Note: the PDK is modified. The flow below ran on IHP SG13G2 with a modified .lib file, in which the cells' delays, pin capacitances and power were randomly rescaled. The results are therefore not those of the original IHP SG13G2. The other PDK files (.lef, .gds, wire RC) are unchanged.

**config.mk**
```make
export PLATFORM = ihp-sg13g2
export DESIGN_NAME = mem_arbiter_flat
export DESIGN_NICKNAME = d
export VERILOG_FILES = /design/src/rtl/mem_arbiter_if.sv /design/src/rtl/mem_arbiter.sv /design/src/flat_wrapper.sv
export SDC_FILE = /design/constraint.sdc
export NUM_CORES = 1
export LEC_CHECK = 0
export BUFFER_PORTS_ARGS = -buffer_cell sg13g2_buf_2
export CAP_MARGIN = 10
export CORE_ASPECT_RATIO = 1.25
export CORE_UTILIZATION = 40
export CTS_CLUSTER_DIAMETER = 200
export DETAILED_ROUTE_END_ITERATION = 16
export HOLD_SLACK_MARGIN = 0.08
export LIB_FILES = /design/modified/sg13g2_stdcell_typ_1p20V_25C.lib
export PLACE_DENSITY = 0.72
export SYNTH_ARGS = -nofsm -noshare
export SYNTH_HDL_FRONTEND = slang
export SYNTH_SLANG_ARGS = --single-unit
```
**constraint.sdc**
```tcl
create_clock -name clk -period 1.5 [get_ports clk]
set_input_delay 0.075 -clock clk [delete_from_list [all_inputs] [get_ports clk]]
set_output_delay 0.075 -clock clk [all_outputs]
set_load 0.02 [all_outputs]
```
**src/rtl/mem_arbiter_if.sv**
```systemverilog
`default_nettype none
// ============================================================================
// Module      : mem_arbiter_if
// Description : Bundle of the three buses around mem_arbiter: fetch port
//               (imem_*), data port (dmem_*) and external memory (mem_*).
//               master : the arbiter's view (takes requests, drives memory)
//               slave  : the environment's view (core + memory model)
// Revision    : 1.0 - initial release
// ----------------------------------------------------------------------------
// Signals:
//   imem_rd_addr/enable -> arbiter      imem_rd_data/ready/err <- arbiter
//   dmem_addr/rd/wr/wr_data/wr_strb ->  dmem_rd_data/ready/err <- arbiter
//   mem_addr/rd/wr/wr_data/wr_strb <-   mem_rd_data/mem_ready  -> arbiter
// ============================================================================
interface mem_arbiter_if #(
  parameter int ADDR_W = 32,
  parameter int DATA_W = 32
);
  localparam int STRB_W = DATA_W / 8;

  // fetch port
  logic [ADDR_W-1:0] imem_rd_addr;
  logic              imem_rd_enable;
  logic [DATA_W-1:0] imem_rd_data;
  logic              imem_rd_ready;
  logic              imem_err;

  // data port
  logic [ADDR_W-1:0] dmem_addr;
  logic              dmem_rd_enable;
  logic              dmem_wr_enable;
  logic [DATA_W-1:0] dmem_wr_data;
  logic [STRB_W-1:0] dmem_wr_strb;
  logic [DATA_W-1:0] dmem_rd_data;
  logic              dmem_ready;
  logic              dmem_err;

  // external memory
  logic [ADDR_W-1:0] mem_addr;
  logic              mem_rd_enable;
  logic              mem_wr_enable;
  logic [DATA_W-1:0] mem_wr_data;
  logic [STRB_W-1:0] mem_wr_strb;
  logic [DATA_W-1:0] mem_rd_data;
  logic              mem_ready;

  modport master (
    input  imem_rd_addr, imem_rd_enable,
    output imem_rd_data, imem_rd_ready, imem_err,
    input  dmem_addr, dmem_rd_enable, dmem_wr_enable, dmem_wr_data, dmem_wr_strb,
    output dmem_rd_data, dmem_ready, dmem_err,
    output mem_addr, mem_rd_enable, mem_wr_enable, mem_wr_data, mem_wr_strb,
    input  mem_rd_data, mem_ready
  );

  modport slave (
    output imem_rd_addr, imem_rd_enable,
    input  imem_rd_data, imem_rd_ready, imem_err,
    output dmem_addr, dmem_rd_enable, dmem_wr_enable, dmem_wr_data, dmem_wr_strb,
    input  dmem_rd_data, dmem_ready, dmem_err,
    input  mem_addr, mem_rd_enable, mem_wr_enable, mem_wr_data, mem_wr_strb,
    output mem_rd_data, mem_ready
  );
endinterface
`default_nettype wire

```
**src/rtl/mem_arbiter.sv**
```systemverilog
`default_nettype none
// ============================================================================
// Module      : mem_arbiter
// Description : Shares one single-ported memory between the instruction
//               fetch port (read-only) and the data port (read/write).
//               One transaction at a time: IDLE -> BUSY_I/BUSY_D -> DONE.
//               Data has priority; fetch is forced after STARVE_LIMIT data
//               grants made while it waited. A BUSY timeout completes the
//               transaction with err=1 instead of hanging.
// Revision    : 1.0 - initial release
// ----------------------------------------------------------------------------
// Ports:
//   clk   - clock
//   reset - synchronous, active-high reset
//   bus   - mem_arbiter_if.master (fetch, data and memory buses)
// ============================================================================
module mem_arbiter #(
  parameter int ADDR_W       = 32,
  parameter int DATA_W       = 32,
  parameter int STARVE_LIMIT = 4,
  parameter int TIMEOUT      = 255
) (
  input  wire logic     clk,
  input  wire logic     reset,
  mem_arbiter_if.master bus
);

  localparam int STRB_W = DATA_W / 8;
  localparam int SC_W   = (STARVE_LIMIT < 1) ? 1 : $clog2(STARVE_LIMIT + 1);
  localparam int TMR_W  = $clog2(TIMEOUT + 1);

  localparam logic [SC_W-1:0]  STARVE_MAX = SC_W'(STARVE_LIMIT);
  // Abort on the BUSY cycle whose increment would make the timer reach TIMEOUT
  localparam logic [TMR_W-1:0] TMR_LAST   = TMR_W'(TIMEOUT - 1);

  typedef enum logic [1:0] {
    IDLE   = 2'd0,
    BUSY_I = 2'd1,
    BUSY_D = 2'd2,
    DONE   = 2'd3
  } state_t;

  state_t             state_q, state_d;
  logic [SC_W-1:0]    starve_cnt_q, starve_cnt_d;
  logic [TMR_W-1:0]   timer_q, timer_d;

  logic [ADDR_W-1:0]  mem_addr_q, mem_addr_d;
  logic               mem_rd_enable_q, mem_rd_enable_d;
  logic               mem_wr_enable_q, mem_wr_enable_d;
  logic [DATA_W-1:0]  mem_wr_data_q, mem_wr_data_d;
  logic [STRB_W-1:0]  mem_wr_strb_q, mem_wr_strb_d;

  logic [DATA_W-1:0]  imem_rd_data_q, imem_rd_data_d;
  logic               imem_rd_ready_q, imem_rd_ready_d;
  logic               imem_err_q, imem_err_d;
  logic [DATA_W-1:0]  dmem_rd_data_q, dmem_rd_data_d;
  logic               dmem_ready_q, dmem_ready_d;
  logic               dmem_err_q, dmem_err_d;

  logic               data_req;
  logic               fetch_wins;

  always_comb begin
    state_d         = state_q;
    starve_cnt_d    = starve_cnt_q;
    timer_d         = timer_q;
    mem_addr_d      = mem_addr_q;
    mem_rd_enable_d = mem_rd_enable_q;
    mem_wr_enable_d = mem_wr_enable_q;
    mem_wr_data_d   = mem_wr_data_q;
    mem_wr_strb_d   = mem_wr_strb_q;
    imem_rd_data_d  = imem_rd_data_q;
    dmem_rd_data_d  = dmem_rd_data_q;
    // completion flags are single-cycle pulses
    imem_rd_ready_d = 1'b0;
    imem_err_d      = 1'b0;
    dmem_ready_d    = 1'b0;
    dmem_err_d      = 1'b0;

    data_req   = bus.dmem_wr_enable | bus.dmem_rd_enable;
    fetch_wins = bus.imem_rd_enable & (~data_req | (starve_cnt_q == STARVE_MAX));

    case (state_q)
      IDLE: begin
        if (fetch_wins) begin
          state_d         = BUSY_I;
          starve_cnt_d    = '0;
          timer_d         = '0;
          mem_addr_d      = bus.imem_rd_addr;
          mem_rd_enable_d = 1'b1;
          mem_wr_enable_d = 1'b0;
          mem_wr_data_d   = '0;
          mem_wr_strb_d   = '0;
        end else if (data_req) begin
          state_d         = BUSY_D;
          timer_d         = '0;
          mem_addr_d      = bus.dmem_addr;
          // write takes precedence when both enables are raised
          mem_wr_enable_d = bus.dmem_wr_enable;
          mem_rd_enable_d = ~bus.dmem_wr_enable;
          mem_wr_data_d   = bus.dmem_wr_data;
          mem_wr_strb_d   = bus.dmem_wr_strb;
          if (bus.imem_rd_enable && (starve_cnt_q != STARVE_MAX)) begin
            starve_cnt_d = starve_cnt_q + SC_W'(1);
          end
        end
      end

      BUSY_I, BUSY_D: begin
        timer_d = timer_q + TMR_W'(1);
        if (bus.mem_ready) begin
          state_d         = DONE;
          timer_d         = '0;
          mem_rd_enable_d = 1'b0;
          mem_wr_enable_d = 1'b0;
          if (state_q == BUSY_I) begin
            imem_rd_ready_d = 1'b1;
            imem_rd_data_d  = bus.mem_rd_data;
          end else begin
            dmem_ready_d = 1'b1;
            if (!mem_wr_enable_q) begin
              dmem_rd_data_d = bus.mem_rd_data;
            end
          end
        end else if (timer_q == TMR_LAST) begin
          state_d         = DONE;
          timer_d         = '0;
          mem_rd_enable_d = 1'b0;
          mem_wr_enable_d = 1'b0;
          if (state_q == BUSY_I) begin
            imem_rd_ready_d = 1'b1;
            imem_err_d      = 1'b1;
            imem_rd_data_d  = '0;
          end else begin
            dmem_ready_d   = 1'b1;
            dmem_err_d     = 1'b1;
            dmem_rd_data_d = '0;
          end
        end
      end

      DONE: begin
        // ready pulse is visible this cycle; no arbitration until IDLE
        state_d = IDLE;
      end

      default: begin
        state_d = IDLE;
      end
    endcase
  end

  always_ff @(posedge clk) begin
    if (reset) begin
      state_q         <= IDLE;
      starve_cnt_q    <= '0;
      timer_q         <= '0;
      mem_addr_q      <= '0;
      mem_rd_enable_q <= 1'b0;
      mem_wr_enable_q <= 1'b0;
      mem_wr_data_q   <= '0;
      mem_wr_strb_q   <= '0;
      imem_rd_data_q  <= '0;
      imem_rd_ready_q <= 1'b0;
      imem_err_q      <= 1'b0;
      dmem_rd_data_q  <= '0;
      dmem_ready_q    <= 1'b0;
      dmem_err_q      <= 1'b0;
    end else begin
      state_q         <= state_d;
      starve_cnt_q    <= starve_cnt_d;
      timer_q         <= timer_d;
      mem_addr_q      <= mem_addr_d;
      mem_rd_enable_q <= mem_rd_enable_d;
      mem_wr_enable_q <= mem_wr_enable_d;
      mem_wr_data_q   <= mem_wr_data_d;
      mem_wr_strb_q   <= mem_wr_strb_d;
      imem_rd_data_q  <= imem_rd_data_d;
      imem_rd_ready_q <= imem_rd_ready_d;
      imem_err_q      <= imem_err_d;
      dmem_rd_data_q  <= dmem_rd_data_d;
      dmem_ready_q    <= dmem_ready_d;
      dmem_err_q      <= dmem_err_d;
    end
  end

  assign bus.imem_rd_data  = imem_rd_data_q;
  assign bus.imem_rd_ready = imem_rd_ready_q;
  assign bus.imem_err      = imem_err_q;
  assign bus.dmem_rd_data  = dmem_rd_data_q;
  assign bus.dmem_ready    = dmem_ready_q;
  assign bus.dmem_err      = dmem_err_q;
  assign bus.mem_addr      = mem_addr_q;
  assign bus.mem_rd_enable = mem_rd_enable_q;
  assign bus.mem_wr_enable = mem_wr_enable_q;
  assign bus.mem_wr_data   = mem_wr_data_q;
  assign bus.mem_wr_strb   = mem_wr_strb_q;

endmodule
`default_nettype wire

```
**src/flat_wrapper.sv**
```systemverilog
// flat-port wrapper written by rule: the top's interface ports become plain ports
module mem_arbiter_flat 
#(
  parameter int ADDR_W       = 32,
  parameter int DATA_W       = 32,
  parameter int STARVE_LIMIT = 4,
  parameter int TIMEOUT      = 255
)
  (clk, reset, bus_imem_rd_addr, bus_imem_rd_enable, bus_imem_rd_data, bus_imem_rd_ready, bus_imem_err, bus_dmem_addr, bus_dmem_rd_enable, bus_dmem_wr_enable, bus_dmem_wr_data, bus_dmem_wr_strb, bus_dmem_rd_data, bus_dmem_ready, bus_dmem_err, bus_mem_addr, bus_mem_rd_enable, bus_mem_wr_enable, bus_mem_wr_data, bus_mem_wr_strb, bus_mem_rd_data, bus_mem_ready);
  mem_arbiter_if #(.ADDR_W(ADDR_W), .DATA_W(DATA_W)) bus_i ();
  input  wire logic clk;
  input  wire logic reset;
  input wire logic [$bits(bus_i.imem_rd_addr)-1:0] bus_imem_rd_addr;
  input wire logic [$bits(bus_i.imem_rd_enable)-1:0] bus_imem_rd_enable;
  output wire logic [$bits(bus_i.imem_rd_data)-1:0] bus_imem_rd_data;
  output wire logic [$bits(bus_i.imem_rd_ready)-1:0] bus_imem_rd_ready;
  output wire logic [$bits(bus_i.imem_err)-1:0] bus_imem_err;
  input wire logic [$bits(bus_i.dmem_addr)-1:0] bus_dmem_addr;
  input wire logic [$bits(bus_i.dmem_rd_enable)-1:0] bus_dmem_rd_enable;
  input wire logic [$bits(bus_i.dmem_wr_enable)-1:0] bus_dmem_wr_enable;
  input wire logic [$bits(bus_i.dmem_wr_data)-1:0] bus_dmem_wr_data;
  input wire logic [$bits(bus_i.dmem_wr_strb)-1:0] bus_dmem_wr_strb;
  output wire logic [$bits(bus_i.dmem_rd_data)-1:0] bus_dmem_rd_data;
  output wire logic [$bits(bus_i.dmem_ready)-1:0] bus_dmem_ready;
  output wire logic [$bits(bus_i.dmem_err)-1:0] bus_dmem_err;
  output wire logic [$bits(bus_i.mem_addr)-1:0] bus_mem_addr;
  output wire logic [$bits(bus_i.mem_rd_enable)-1:0] bus_mem_rd_enable;
  output wire logic [$bits(bus_i.mem_wr_enable)-1:0] bus_mem_wr_enable;
  output wire logic [$bits(bus_i.mem_wr_data)-1:0] bus_mem_wr_data;
  output wire logic [$bits(bus_i.mem_wr_strb)-1:0] bus_mem_wr_strb;
  input wire logic [$bits(bus_i.mem_rd_data)-1:0] bus_mem_rd_data;
  input wire logic [$bits(bus_i.mem_ready)-1:0] bus_mem_ready;
  assign bus_i.imem_rd_addr = bus_imem_rd_addr;
  assign bus_i.imem_rd_enable = bus_imem_rd_enable;
  assign bus_imem_rd_data = bus_i.imem_rd_data;
  assign bus_imem_rd_ready = bus_i.imem_rd_ready;
  assign bus_imem_err = bus_i.imem_err;
  assign bus_i.dmem_addr = bus_dmem_addr;
  assign bus_i.dmem_rd_enable = bus_dmem_rd_enable;
  assign bus_i.dmem_wr_enable = bus_dmem_wr_enable;
  assign bus_i.dmem_wr_data = bus_dmem_wr_data;
  assign bus_i.dmem_wr_strb = bus_dmem_wr_strb;
  assign bus_dmem_rd_data = bus_i.dmem_rd_data;
  assign bus_dmem_ready = bus_i.dmem_ready;
  assign bus_dmem_err = bus_i.dmem_err;
  assign bus_mem_addr = bus_i.mem_addr;
  assign bus_mem_rd_enable = bus_i.mem_rd_enable;
  assign bus_mem_wr_enable = bus_i.mem_wr_enable;
  assign bus_mem_wr_data = bus_i.mem_wr_data;
  assign bus_mem_wr_strb = bus_i.mem_wr_strb;
  assign bus_i.mem_rd_data = bus_mem_rd_data;
  assign bus_i.mem_ready = bus_mem_ready;
  mem_arbiter #(.ADDR_W(ADDR_W), .DATA_W(DATA_W), .STARVE_LIMIT(STARVE_LIMIT), .TIMEOUT(TIMEOUT)) u_core (.clk(clk), .reset(reset), .bus(bus_i));
endmodule
```
**ihp-sg13g2_excerpts/config.mk**
```make
# From ihp-sg13g2/config.mk (excerpt)
# A value set with ?= is a default, which the design's own settings replace.
export DONT_USE_CELLS += \
sg13g2_lgcp_1 \
sg13g2_sighold \
sg13g2_slgcp_1 \
sg13g2_dfrbp_2
export IO_PLACER_V ?= Metal2
export IO_PLACER_H ?= Metal3
export MIN_ROUTING_LAYER    ?= Metal2
export MAX_ROUTING_LAYER    ?= Metal5
```
**ihp-sg13g2_excerpts/tech.lef**
```lef
# From ihp-sg13g2/lef/sg13g2_tech.lef (excerpt)
LAYER Metal2
  TYPE ROUTING ;
  DIRECTION VERTICAL ;
  PITCH 0.48 ;
  WIDTH 0.20 ;
END Metal2
LAYER Metal3
  TYPE ROUTING ;
  DIRECTION HORIZONTAL ;
  PITCH 0.42 ;
  WIDTH 0.20 ;
END Metal3
LAYER Metal4
  TYPE ROUTING ;
  DIRECTION VERTICAL ;
  PITCH 0.48 ;
  WIDTH 0.20 ;
END Metal4
LAYER Metal5
  TYPE ROUTING ;
  DIRECTION HORIZONTAL ;
  PITCH 0.42 ;
  WIDTH 0.20 ;
END Metal5
# From ihp-sg13g2/lef/sg13g2_stdcell.lef (excerpt)
SITE CoreSite
  CLASS CORE ;
  SIZE 0.48 BY 3.78 ;
END CoreSite
```
**ihp-sg13g2_excerpts/setRC.tcl**
```tcl
# From ihp-sg13g2/setRC.tcl (excerpt)
# kohm/um and pF/um, for estimates until the routed wires are extracted.
set_layer_rc -layer Metal2 -resistance 2.53519E-03 -capacitance 1.69121E-04
set_layer_rc -layer Metal3 -resistance 1.54329E-03 -capacitance 1.82832E-04
set_layer_rc -layer Metal4 -resistance 6.31424E-04 -capacitance 1.66454E-04
set_layer_rc -layer Metal5 -resistance 6.84051E-04 -capacitance 8.57431E-05
set_wire_rc -signal -resistance 2.07259E-03 -capacitance 1.73072E-04
set_wire_rc -clock -resistance 2.48603E-03 -capacitance 1.44812E-04
```
**ihp-sg13g2_excerpts/modified/cells.lib**
```liberty
/* Modified .lib (not the original IHP SG13G2 values) */
/* An excerpt, not the whole library; the values are the modified ones that the flow read. It holds,
   for a selection of cell families, the type with the most instances after synthesis. Some cells of
   the worst setup path after layout are included. Some of that path's arcs have their delay table,
   with only the index points near the path's slews and loads. Further tables are examples, with
   their first few index points only. Everything else is left out. */
/* /design/modified/sg13g2_stdcell_typ_1p20V_25C.lib (modified) */
library (sg13g2_stdcell_typ_1p20V_25C) {
  delay_model : table_lookup;
  capacitive_load_unit (1,pf);
  leakage_power_unit : "1pW";
  time_unit : "1ns";
  voltage_unit : "1V";
  nom_voltage : 1.2;
  power_lut_template (POWER_7x7ds1) {
    variable_1 : input_transition_time;
    variable_2 : total_output_net_capacitance;
  }
  lu_table_template (TIMING_DELAY_7x7ds1) {
    variable_1 : input_net_transition;
    variable_2 : total_output_net_capacitance;
  }
  power_lut_template (passive_POWER_7x1ds1) {
    variable_1 : input_transition_time;
  }
  cell (sg13g2_a21oi_1) {
    area : 9.072;
    cell_leakage_power : 93.8711;
    pin (Y) {
      direction : "output";
      function : "!((A1*A2)+B1)";
      timing () {
        related_pin : "A1";
        timing_sense : negative_unate;
        timing_type : combinational;
        cell_rise (TIMING_DELAY_7x7ds1) {
          index_1 ("0.0186, 0.0966");
          index_2 ("0.001, 0.0234");
          values ( \
            "0.0478484, 0.182277", \
            "0.0741008, 0.215385" \
          );
        }
      }
      internal_power () {
        related_pin : "B1";
        rise_power (POWER_7x7ds1) {
          index_1 ("0.0186, 0.0966, 0.174");
          index_2 ("0.001, 0.0234, 0.039");
          values ( \
            "0.00163154, 0.00195706, 0.00192703", \
            "0.00158829, 0.00177601, 0.00181095", \
            "0.00170033, 0.00172032, 0.0017636" \
          );
        }
      }
    }
    pin (A1) {
      direction : "input";
      capacitance : 0.00322489;
    }
    pin (A2) {
      direction : "input";
      capacitance : 0.00326295;
    }
    pin (B1) {
      direction : "input";
      capacitance : 0.00307977;
    }
  }
  cell (sg13g2_and2_1) {
    area : 9.072;
    cell_leakage_power : 86.6943;
    pin (X) {
      direction : "output";
      function : "(A*B)";
    }
    pin (A) {
      direction : "input";
      capacitance : 0.00216118;
    }
    pin (B) {
      direction : "input";
      capacitance : 0.0021557;
    }
  }
  cell (sg13g2_and2_2) {
    area : 10.8864;
    pin (X) {
      direction : "output";
      function : "(A*B)";
      timing () {
        related_pin : "B";
        timing_sense : positive_unate;
        timing_type : combinational;
        cell_rise (TIMING_DELAY_7x7ds1) {
          index_1 ("0.0966, 0.174, 0.3294");
          index_2 ("0.001, 0.0468, 0.078");
          values ( \
            "0.135584, 0.224337, 0.274149", \
            "0.163407, 0.254143, 0.304012", \
            "0.205239, 0.300145, 0.349958" \
          );
        }
      }
    }
    pin (A) {
      direction : "input";
      capacitance : 0.00215784;
    }
    pin (B) {
      direction : "input";
      capacitance : 0.00217024;
    }
  }
  cell (sg13g2_buf_2) {
    area : 9.072;
    cell_leakage_power : 83.5107;
    pin (X) {
      direction : "output";
      function : "A";
      timing () {
        related_pin : "A";
        timing_sense : positive_unate;
        timing_type : combinational;
        cell_rise (TIMING_DELAY_7x7ds1) {
          index_1 ("0.0186, 0.0966, 0.174");
          index_2 ("0.001, 0.0468, 0.078");
          values ( \
            "0.0571897, 0.128726, 0.173366", \
            "0.0953786, 0.168017, 0.212609", \
            "0.120088, 0.194238, 0.238897" \
          );
        }
      }
    }
    pin (A) {
      direction : "input";
      capacitance : 0.00243591;
    }
  }
  cell (sg13g2_dfrbpq_1) {
    area : 48.9888;
    cell_leakage_power : 474.78;
    pin (Q) {
      direction : "output";
      function : "IQ";
      timing () {
        related_pin : "CLK";
        timing_sense : non_unate;
        timing_type : rising_edge;
        cell_fall (TIMING_DELAY_7x7ds1) {
          index_1 ("0.0186, 0.0966");
          index_2 ("0.001, 0.0234");
          values ( \
            "0.185142, 0.250942", \
            "0.230273, 0.296224" \
          );
        }
      }
    }
    pin (CLK) {
      direction : "input";
      capacitance : 0.00285277;
      internal_power () {
        rise_power (passive_POWER_7x1ds1) {
          index_1 ("0.0186, 0.0966");
          values ( \
            "0.00751182, 0.00724914" \
          );
        }
      }
    }
    pin (D) {
      direction : "input";
      capacitance : 0.00146221;
    }
    pin (RESET_B) {
      direction : "input";
      capacitance : 0.00523926;
    }
    ff (IQ,IQN) {
      clear : "RESET_B'";
      clocked_on : "CLK";
      next_state : "D";
    }
  }
  cell (sg13g2_inv_1) {
    area : 5.4432;
    cell_leakage_power : 51.0326;
    pin (Y) {
      direction : "output";
      function : "!(A)";
      timing () {
        related_pin : "A";
        timing_sense : negative_unate;
        timing_type : combinational;
        cell_rise (TIMING_DELAY_7x7ds1) {
          index_1 ("0.0186, 0.0966");
          index_2 ("0.001, 0.0234, 0.039");
          values ( \
            "0.0318753, 0.13159, 0.198612", \
            "0.0617418, 0.197437, 0.26713" \
          );
        }
      }
    }
    pin (A) {
      direction : "input";
      capacitance : 0.0025807;
    }
  }
  cell (sg13g2_mux2_1) {
    area : 18.144;
    cell_leakage_power : 120.706;
    pin (X) {
      direction : "output";
      function : "(!S*A0)+(S*A1)";
      timing () {
        related_pin : "A0";
        timing_sense : positive_unate;
        timing_type : combinational;
        cell_rise (TIMING_DELAY_7x7ds1) {
          index_1 ("0.0186, 0.0966, 0.174");
          index_2 ("0.001, 0.0234, 0.039");
          values ( \
            "0.105757, 0.200291, 0.259712", \
            "0.153296, 0.248276, 0.307826", \
            "0.185647, 0.281822, 0.341564" \
          );
        }
      }
    }
    pin (A0) {
      direction : "input";
      capacitance : 0.00258591;
    }
    pin (A1) {
      direction : "input";
      capacitance : 0.00268269;
    }
    pin (S) {
      direction : "input";
      capacitance : 0.00469679;
    }
  }
  cell (sg13g2_nand2_1) {
    area : 7.2576;
    cell_leakage_power : 45.4975;
    pin (Y) {
      direction : "output";
      function : "!(A*B)";
    }
    pin (A) {
      direction : "input";
      capacitance : 0.00256848;
    }
    pin (B) {
      direction : "input";
      capacitance : 0.00265053;
    }
  }
  cell (sg13g2_nand2b_1) {
    area : 9.072;
    pin (Y) {
      direction : "output";
      function : "!(!A_N*B)";
      timing () {
        related_pin : "A_N";
        timing_sense : positive_unate;
        timing_type : combinational;
        cell_fall (TIMING_DELAY_7x7ds1) {
          index_1 ("0.0186, 0.0966");
          index_2 ("0.001, 0.0234, 0.039");
          values ( \
            "0.0952285, 0.241203, 0.338603", \
            "0.144184, 0.29106, 0.388694" \
          );
        }
      }
    }
    pin (A_N) {
      direction : "input";
      capacitance : 0.00199554;
    }
    pin (B) {
      direction : "input";
      capacitance : 0.00269258;
    }
  }
  cell (sg13g2_nor2_1) {
    area : 7.2576;
    cell_leakage_power : 46.4372;
    pin (Y) {
      direction : "output";
      function : "!(A+B)";
      internal_power () {
        related_pin : "B";
        rise_power (POWER_7x7ds1) {
          index_1 ("0.0186, 0.0966");
          index_2 ("0.001, 0.0234, 0.039");
          values ( \
            "0.00126675, 0.00150368, 0.0015051", \
            "0.00121944, 0.00136004, 0.00138018" \
          );
        }
      }
    }
    pin (A) {
      direction : "input";
      capacitance : 0.00361841;
    }
    pin (B) {
      direction : "input";
      capacitance : 0.00347368;
    }
  }
  cell (sg13g2_nor3_2) {
    area : 16.3296;
    pin (Y) {
      direction : "output";
      function : "!(A+B+C)";
      timing () {
        related_pin : "C";
        timing_sense : negative_unate;
        timing_type : combinational;
        cell_fall (TIMING_DELAY_7x7ds1) {
          index_1 ("0.0186, 0.0966, 0.174");
          index_2 ("0.001, 0.0468");
          values ( \
            "0.0241074, 0.0825427", \
            "0.0477296, 0.133607", \
            "0.0598297, 0.171817" \
          );
        }
      }
    }
    pin (A) {
      direction : "input";
      capacitance : 0.00685403;
    }
    pin (B) {
      direction : "input";
      capacitance : 0.00684464;
    }
    pin (C) {
      direction : "input";
      capacitance : 0.0066305;
    }
  }
  cell (sg13g2_o21ai_1) {
    area : 9.072;
    cell_leakage_power : 54.4552;
    pin (Y) {
      direction : "output";
      function : "!((A1+A2)*B1)";
      timing () {
        related_pin : "A2";
        timing_sense : negative_unate;
        timing_type : combinational;
        cell_rise (TIMING_DELAY_7x7ds1) {
          index_1 ("0.0186, 0.0966, 0.174");
          index_2 ("0.001, 0.0234");
          values ( \
            "0.0549748, 0.203382", \
            "0.0826236, 0.236872", \
            "0.102029, 0.269587" \
          );
        }
      }
    }
    pin (A1) {
      direction : "input";
      capacitance : 0.00397843;
    }
    pin (A2) {
      direction : "input";
      capacitance : 0.00394191;
    }
    pin (B1) {
      direction : "input";
      capacitance : 0.00378736;
    }
  }
  cell (sg13g2_or2_1) {
    area : 9.072;
    cell_leakage_power : 80.4265;
    pin (X) {
      direction : "output";
      function : "(A+B)";
      timing () {
        related_pin : "A";
        timing_sense : positive_unate;
        timing_type : combinational;
        cell_rise (TIMING_DELAY_7x7ds1) {
          index_1 ("0.0186, 0.0966, 0.174");
          index_2 ("0.001, 0.0234");
          values ( \
            "0.0569304, 0.123564", \
            "0.0944657, 0.161628", \
            "0.118672, 0.186713" \
          );
        }
      }
    }
    pin (A) {
      direction : "input";
      capacitance : 0.00266625;
    }
    pin (B) {
      direction : "input";
      capacitance : 0.00248089;
    }
  }
  cell (sg13g2_tiehi) {
    area : 7.2576;
    cell_leakage_power : 26.1297;
    pin (L_HI) {
      direction : "output";
      function : "1";
    }
  }
  cell (sg13g2_xor2_1) {
    area : 14.5152;
    cell_leakage_power : 88.7122;
    pin (X) {
      direction : "output";
      function : "(A^B)";
      timing () {
        related_pin : "A";
        timing_sense : non_unate;
        timing_type : combinational;
        cell_rise (TIMING_DELAY_7x7ds1) {
          index_1 ("0.0186, 0.0966, 0.174");
          index_2 ("0.001, 0.0234");
          values ( \
            "0.0645988, 0.209734", \
            "0.0960736, 0.246144", \
            "0.115335, 0.276793" \
          );
        }
      }
    }
    pin (A) {
      direction : "input";
      capacitance : 0.00626234;
    }
    pin (B) {
      direction : "input";
      capacitance : 0.00559781;
    }
  }
}
```
The following results are with the modified .lib, not the original.
## The excerpt's cells in the synthesized netlist

Instances and area:

| library cell | number | area of all instances (sq um) |
|---|---|---|
| dfrbpq_1 | 151 | 7397.3 |
| nor2_1 | 77 | 558.8 |
| nand2_1 | 42 | 304.8 |
| a21oi_1 | 38 | 344.7 |
| and2_1 | 37 | 335.7 |
| buf_2 | 22 | 199.6 |
| xor2_1 | 8 | 116.1 |
| nand2b_1 | 6 | 54.4 |
| o21ai_1 | 6 | 54.4 |
| nor3_2 | 3 | 49.0 |
| or2_1 | 3 | 27.2 |
| inv_1 | 3 | 16.3 |
| mux2_1 | 1 | 18.1 |
| tiehi | 1 | 7.3 |
| other types (18) | 269 | 2949.0 |
| all cells | 667 | 12432.9 |

## Slew, load and delay along the final worst setup path

Extracted parasitics: loads include the wires, and delays are computed at the effective capacitance, not at the whole load.

| start of the path | value |
|---|---|
| kind | register to register |
| launch clock arrival | 0.3616 ns |

Arcs:

| library cell | timing arc | edge in and out | wire delay to the input (ns) | input slew (ns) | load (pF) | arc delay (ns) | arrival at the output (ns) |
|---|---|---|---|---|---|---|---|
| dfrbpq_1 | CLK -> Q | rise -> fall | 0.0000 | 0.0264 | 0.0173 | 0.2375 | 0.5991 |
| nand2b_1 | A_N -> Y | fall -> fall | 0.0002 | 0.0733 | 0.0056 | 0.1598 | 0.7592 |
| o21ai_1 | A2 -> Y | fall -> rise | 0.0001 | 0.0755 | 0.0143 | 0.1656 | 0.9248 |
| and2_2 | B -> X | rise -> rise | 0.0001 | 0.1625 | 0.0252 | 0.2070 | 1.1319 |
| buf_2 | A -> X | rise -> rise | 0.0001 | 0.0780 | 0.0611 | 0.1784 | 1.3104 |
| nor3_2 | C -> Y | rise -> fall | 0.0014 | 0.1336 | 0.0115 | 0.0759 | 1.3877 |
| nor4_1 | B -> Y | fall -> rise | 0.0002 | 0.0518 | 0.0077 | 0.2215 | 1.6095 |

| at the end point | value |
|---|---|
| arrival | 1.6096 ns |
| data required time | 1.6580 ns |
| setup slack | 0.0484 ns |

The following results are with the modified .lib, not the original.
==> impl_results.md <==
* Register Area at 7400 um2
* CTS tree: done
* Placement Setup Slack at -0.0477 ns
* Share of layout cells above drive strength 1 at 0.291
* Initial antenna violation count at 0
* FMAX at 0.689 GHz
* Finished Layout Cells at 1324
* Post-synthesis register bit count at 151
* Hold slack at 0.113 ns
* Nets at 1455
* Total power at 12.3 mW
* Residual DRC count at 0
* Distinct cells, synth at 32
* Final hold vios at 0
* CTS Sinks at 151
* Worst clock skew at 0.00672 ns
* Sequential share of the synthesized area at 0.595
* # Taps at 0
* Setup TNS at 0 ns
* I/O Pins at 276
* DIE AREA at 44700 um2
* Hold path depth at 4
* DP Area at 16100 um2
* Xor/xnor cell area share of the yosys netlist at 0.0105
* Largest net degree at the start of global routing at 17
* CTS max path bufs at 3
* Vias in the first global route at 7673
* Final Cell Area at 20000 um2
* Worst hold path class: in -> reg
* Lkg Pwr at 422 nW
* Area of the multi-input gates at 4290 um2
* CP max FO at 8
* Compound-Gate Fraction of Synth Area at 0.0993
* Mean Syn Cell Area at 18.6 um2
* Fraction of the mapped netlist area in simple logic gates at 0.227
* Vias at 7350
* Tmin final at 1.45 ns
* Std-Cell Core Area at 30300 um2
* Final core occ at 0.662
* Initial DRC count at 604
* Iteration count of the initial detailed-routing pass at 4
* Wirelength, routed at 37.8 mm
* CP endpoint kind: flop
* # diodes at 0
* DR vias/cell at 5.55
* First-pass GRT wire length at 56.1 mm
* Final Cycle Share at 0.968
* Cells after DPL at 1124
* Die Y at 232 um
* Status: complete, but fails checks
* Failing checks: max-fanout violations
* Number of port buffers at 275
* Antenna-violating nets left at 0
* Top FF cell, synth: dfrbpq_1
* Power density cells at 614 nW/um2
* Most frequent cells in the layout: buf_2 (300), tiehi (151), dfrbpq_1 (148), dlygate4sd3_1 (135), nor2_1 (77)
* Mapped Cells at 667
* Yosys Warn Count at 1
* Largest family of logic cells by synthesized area: simple AND/OR/NAND/NOR gates
* Num CTS Buffers at 49
* Max-slew violation count at 0
* Site Rows at 51
* Area growth syn-to-layout at 61.1%
* WL per Instance at 28.6 um
* Most common cell after layout, fill and taps aside: buf_2
* GRT Total Usage at 0.110
* Worst-path clk slew at 0.03 ns
* Max_cap viols at 0
* Overflow after GRT at 0
* Worst relative slew slack at 0.912
* Crit start category: flop
* Clock latency at the later pin of the worst-skew pair at 0.37 ns
* Mux contribution to synthesized area at 0.00146
* Root buf cell: buf_8
* Final worst setup slack at 0.0484 ns
* Syn Std Cell Area at 12400 um2
* Fillcell total at 1325
* GPL Wtd Cong at 0.606
* Worst reg2reg path depth at 6
* DPL Wire Length at 24.7 mm
* Endpoints failing setup at 0
* Data arrival, critical path at 1.61 ns
* Die extent in x at 193 um
* Required @ worst endpoint at 1.66 ns
* Max-fanout violation count at 1
* Peak VDD IR at 7.25 mV
* Crit Path Category: reg -> reg
* Initial core utilization at 0.411
* Worst-Margin Slew at 0.220 ns
* Depth of the CTS H-tree at 5
-- Yosys cell counts, types with 2 or more instances --
library cell,count,area [um2]
xor2_1,8,116
inv_1,3,16.3
nand2b_1,6,54.4
nand2b_2,2,29.0
nor2_1,77,559
nand4_1,4,43.5
nand3_1,40,363
and2_1,37,336
or2_1,3,27.2
nand2_1,42,305
a21oi_1,38,345
buf_4,13,189
nor3_2,3,49.0
o21ai_1,6,54.4
a21oi_2,2,29.0
buf_1,17,123
nor2b_1,2,18.1
nor2_2,2,21.8
buf_8,12,283
a22oi_1,32,347
a21o_1,35,445
dfrbpq_1,151,7400
nor3_1,69,626
nor4_1,34,370
buf_2,22,200
-- critical path, cell delays in order, from the launching register on --
cell	delay (ns)
dfrbpq_1	0.24
nand2b_1	0.16
o21ai_1	0.17
and2_2	0.21
buf_2	0.18
nor3_2	0.08
nor4_1	0.22
-- sequential cells by signal, indices dropped and copies added, names as in the netlist, 2 cells and up --
signal and cells:
u_core.bus.dmem_rd_data 32, u_core.bus.imem_rd_data 32, u_core.bus.mem_addr 32, u_core.bus.mem_wr_data 32, u_core.timer_q 8, u_core.bus.mem_wr_strb 4, u_core.starve_cnt_q 3, u_core.state_q 2
-- metal layers --
layer | GRT usage | wire, um
Metal5 | 0.000717 | 65
Metal4 | 0.00601 | 2070
Metal3 | 0.173 | 16700
Metal2 | 0.268 | 19000
-- cell families (layout without fill, tap and decap cells) --
logic type / Yosys count / in the layout
AO/OA/AOI/OAI: 114 / 114
XOR/XNOR: 9 / 9
buffers and inverters: 68 / 575
flip-flops: 151 / 151
multiplexers: 1 / 1
other: 1 / 151
AND/OR/NAND/NOR: 323 / 323
-- report_power, final --
part | switching [mW] | internal (mW) | total, mW
combinational | 2.12 | 1.23 | 3.35
sequential | 0.317 | 4.43 | 4.75
clock | 1.40 | 2.79 | 4.20
-- cell type report --
type                            instances  share of cell area
Tie cell                              151              0.0547
Clock inverter                          9             0.00245
Inverter                                4             0.00118
Multi-Input combinational cell        447               0.214
Timing Repair Buffer                  513               0.283
Sequential cell                       151               0.370
Clock buffer                           49              0.0751
-- timing repair --
| item | CTS | global route |
|---|---|---|
| cloned | 0 | 0 |
| hold endpoints to repair | 142 | 0 |
| gates resized for setup | 1 | 22 |
| setup buffers | 2 | 5 |
| setup endpoints to repair | 4 | 66 |
| hold buffers | 135 | 0 |
| pin swaps | 1 | 6 |
-- path summary, 6_finish.rpt --
| kind | startpoint | to | slack (ns) |
|---|---|---|---|
| worst max register to register | u_core.starve_cnt_q[0] | u_core.bus.mem_addr[6] | 0.05 |
| worst min register to register | u_core.bus.imem_rd_data[27] | u_core.bus.imem_rd_data[27] | 0.35 |
| worst min-delay path | bus_imem_rd_enable | u_core.starve_cnt_q[0] | 0.11 |
| worst max-delay path | u_core.starve_cnt_q[0] | u_core.bus.mem_addr[6] | 0.05 |
(Power assumes the default switching activity.)
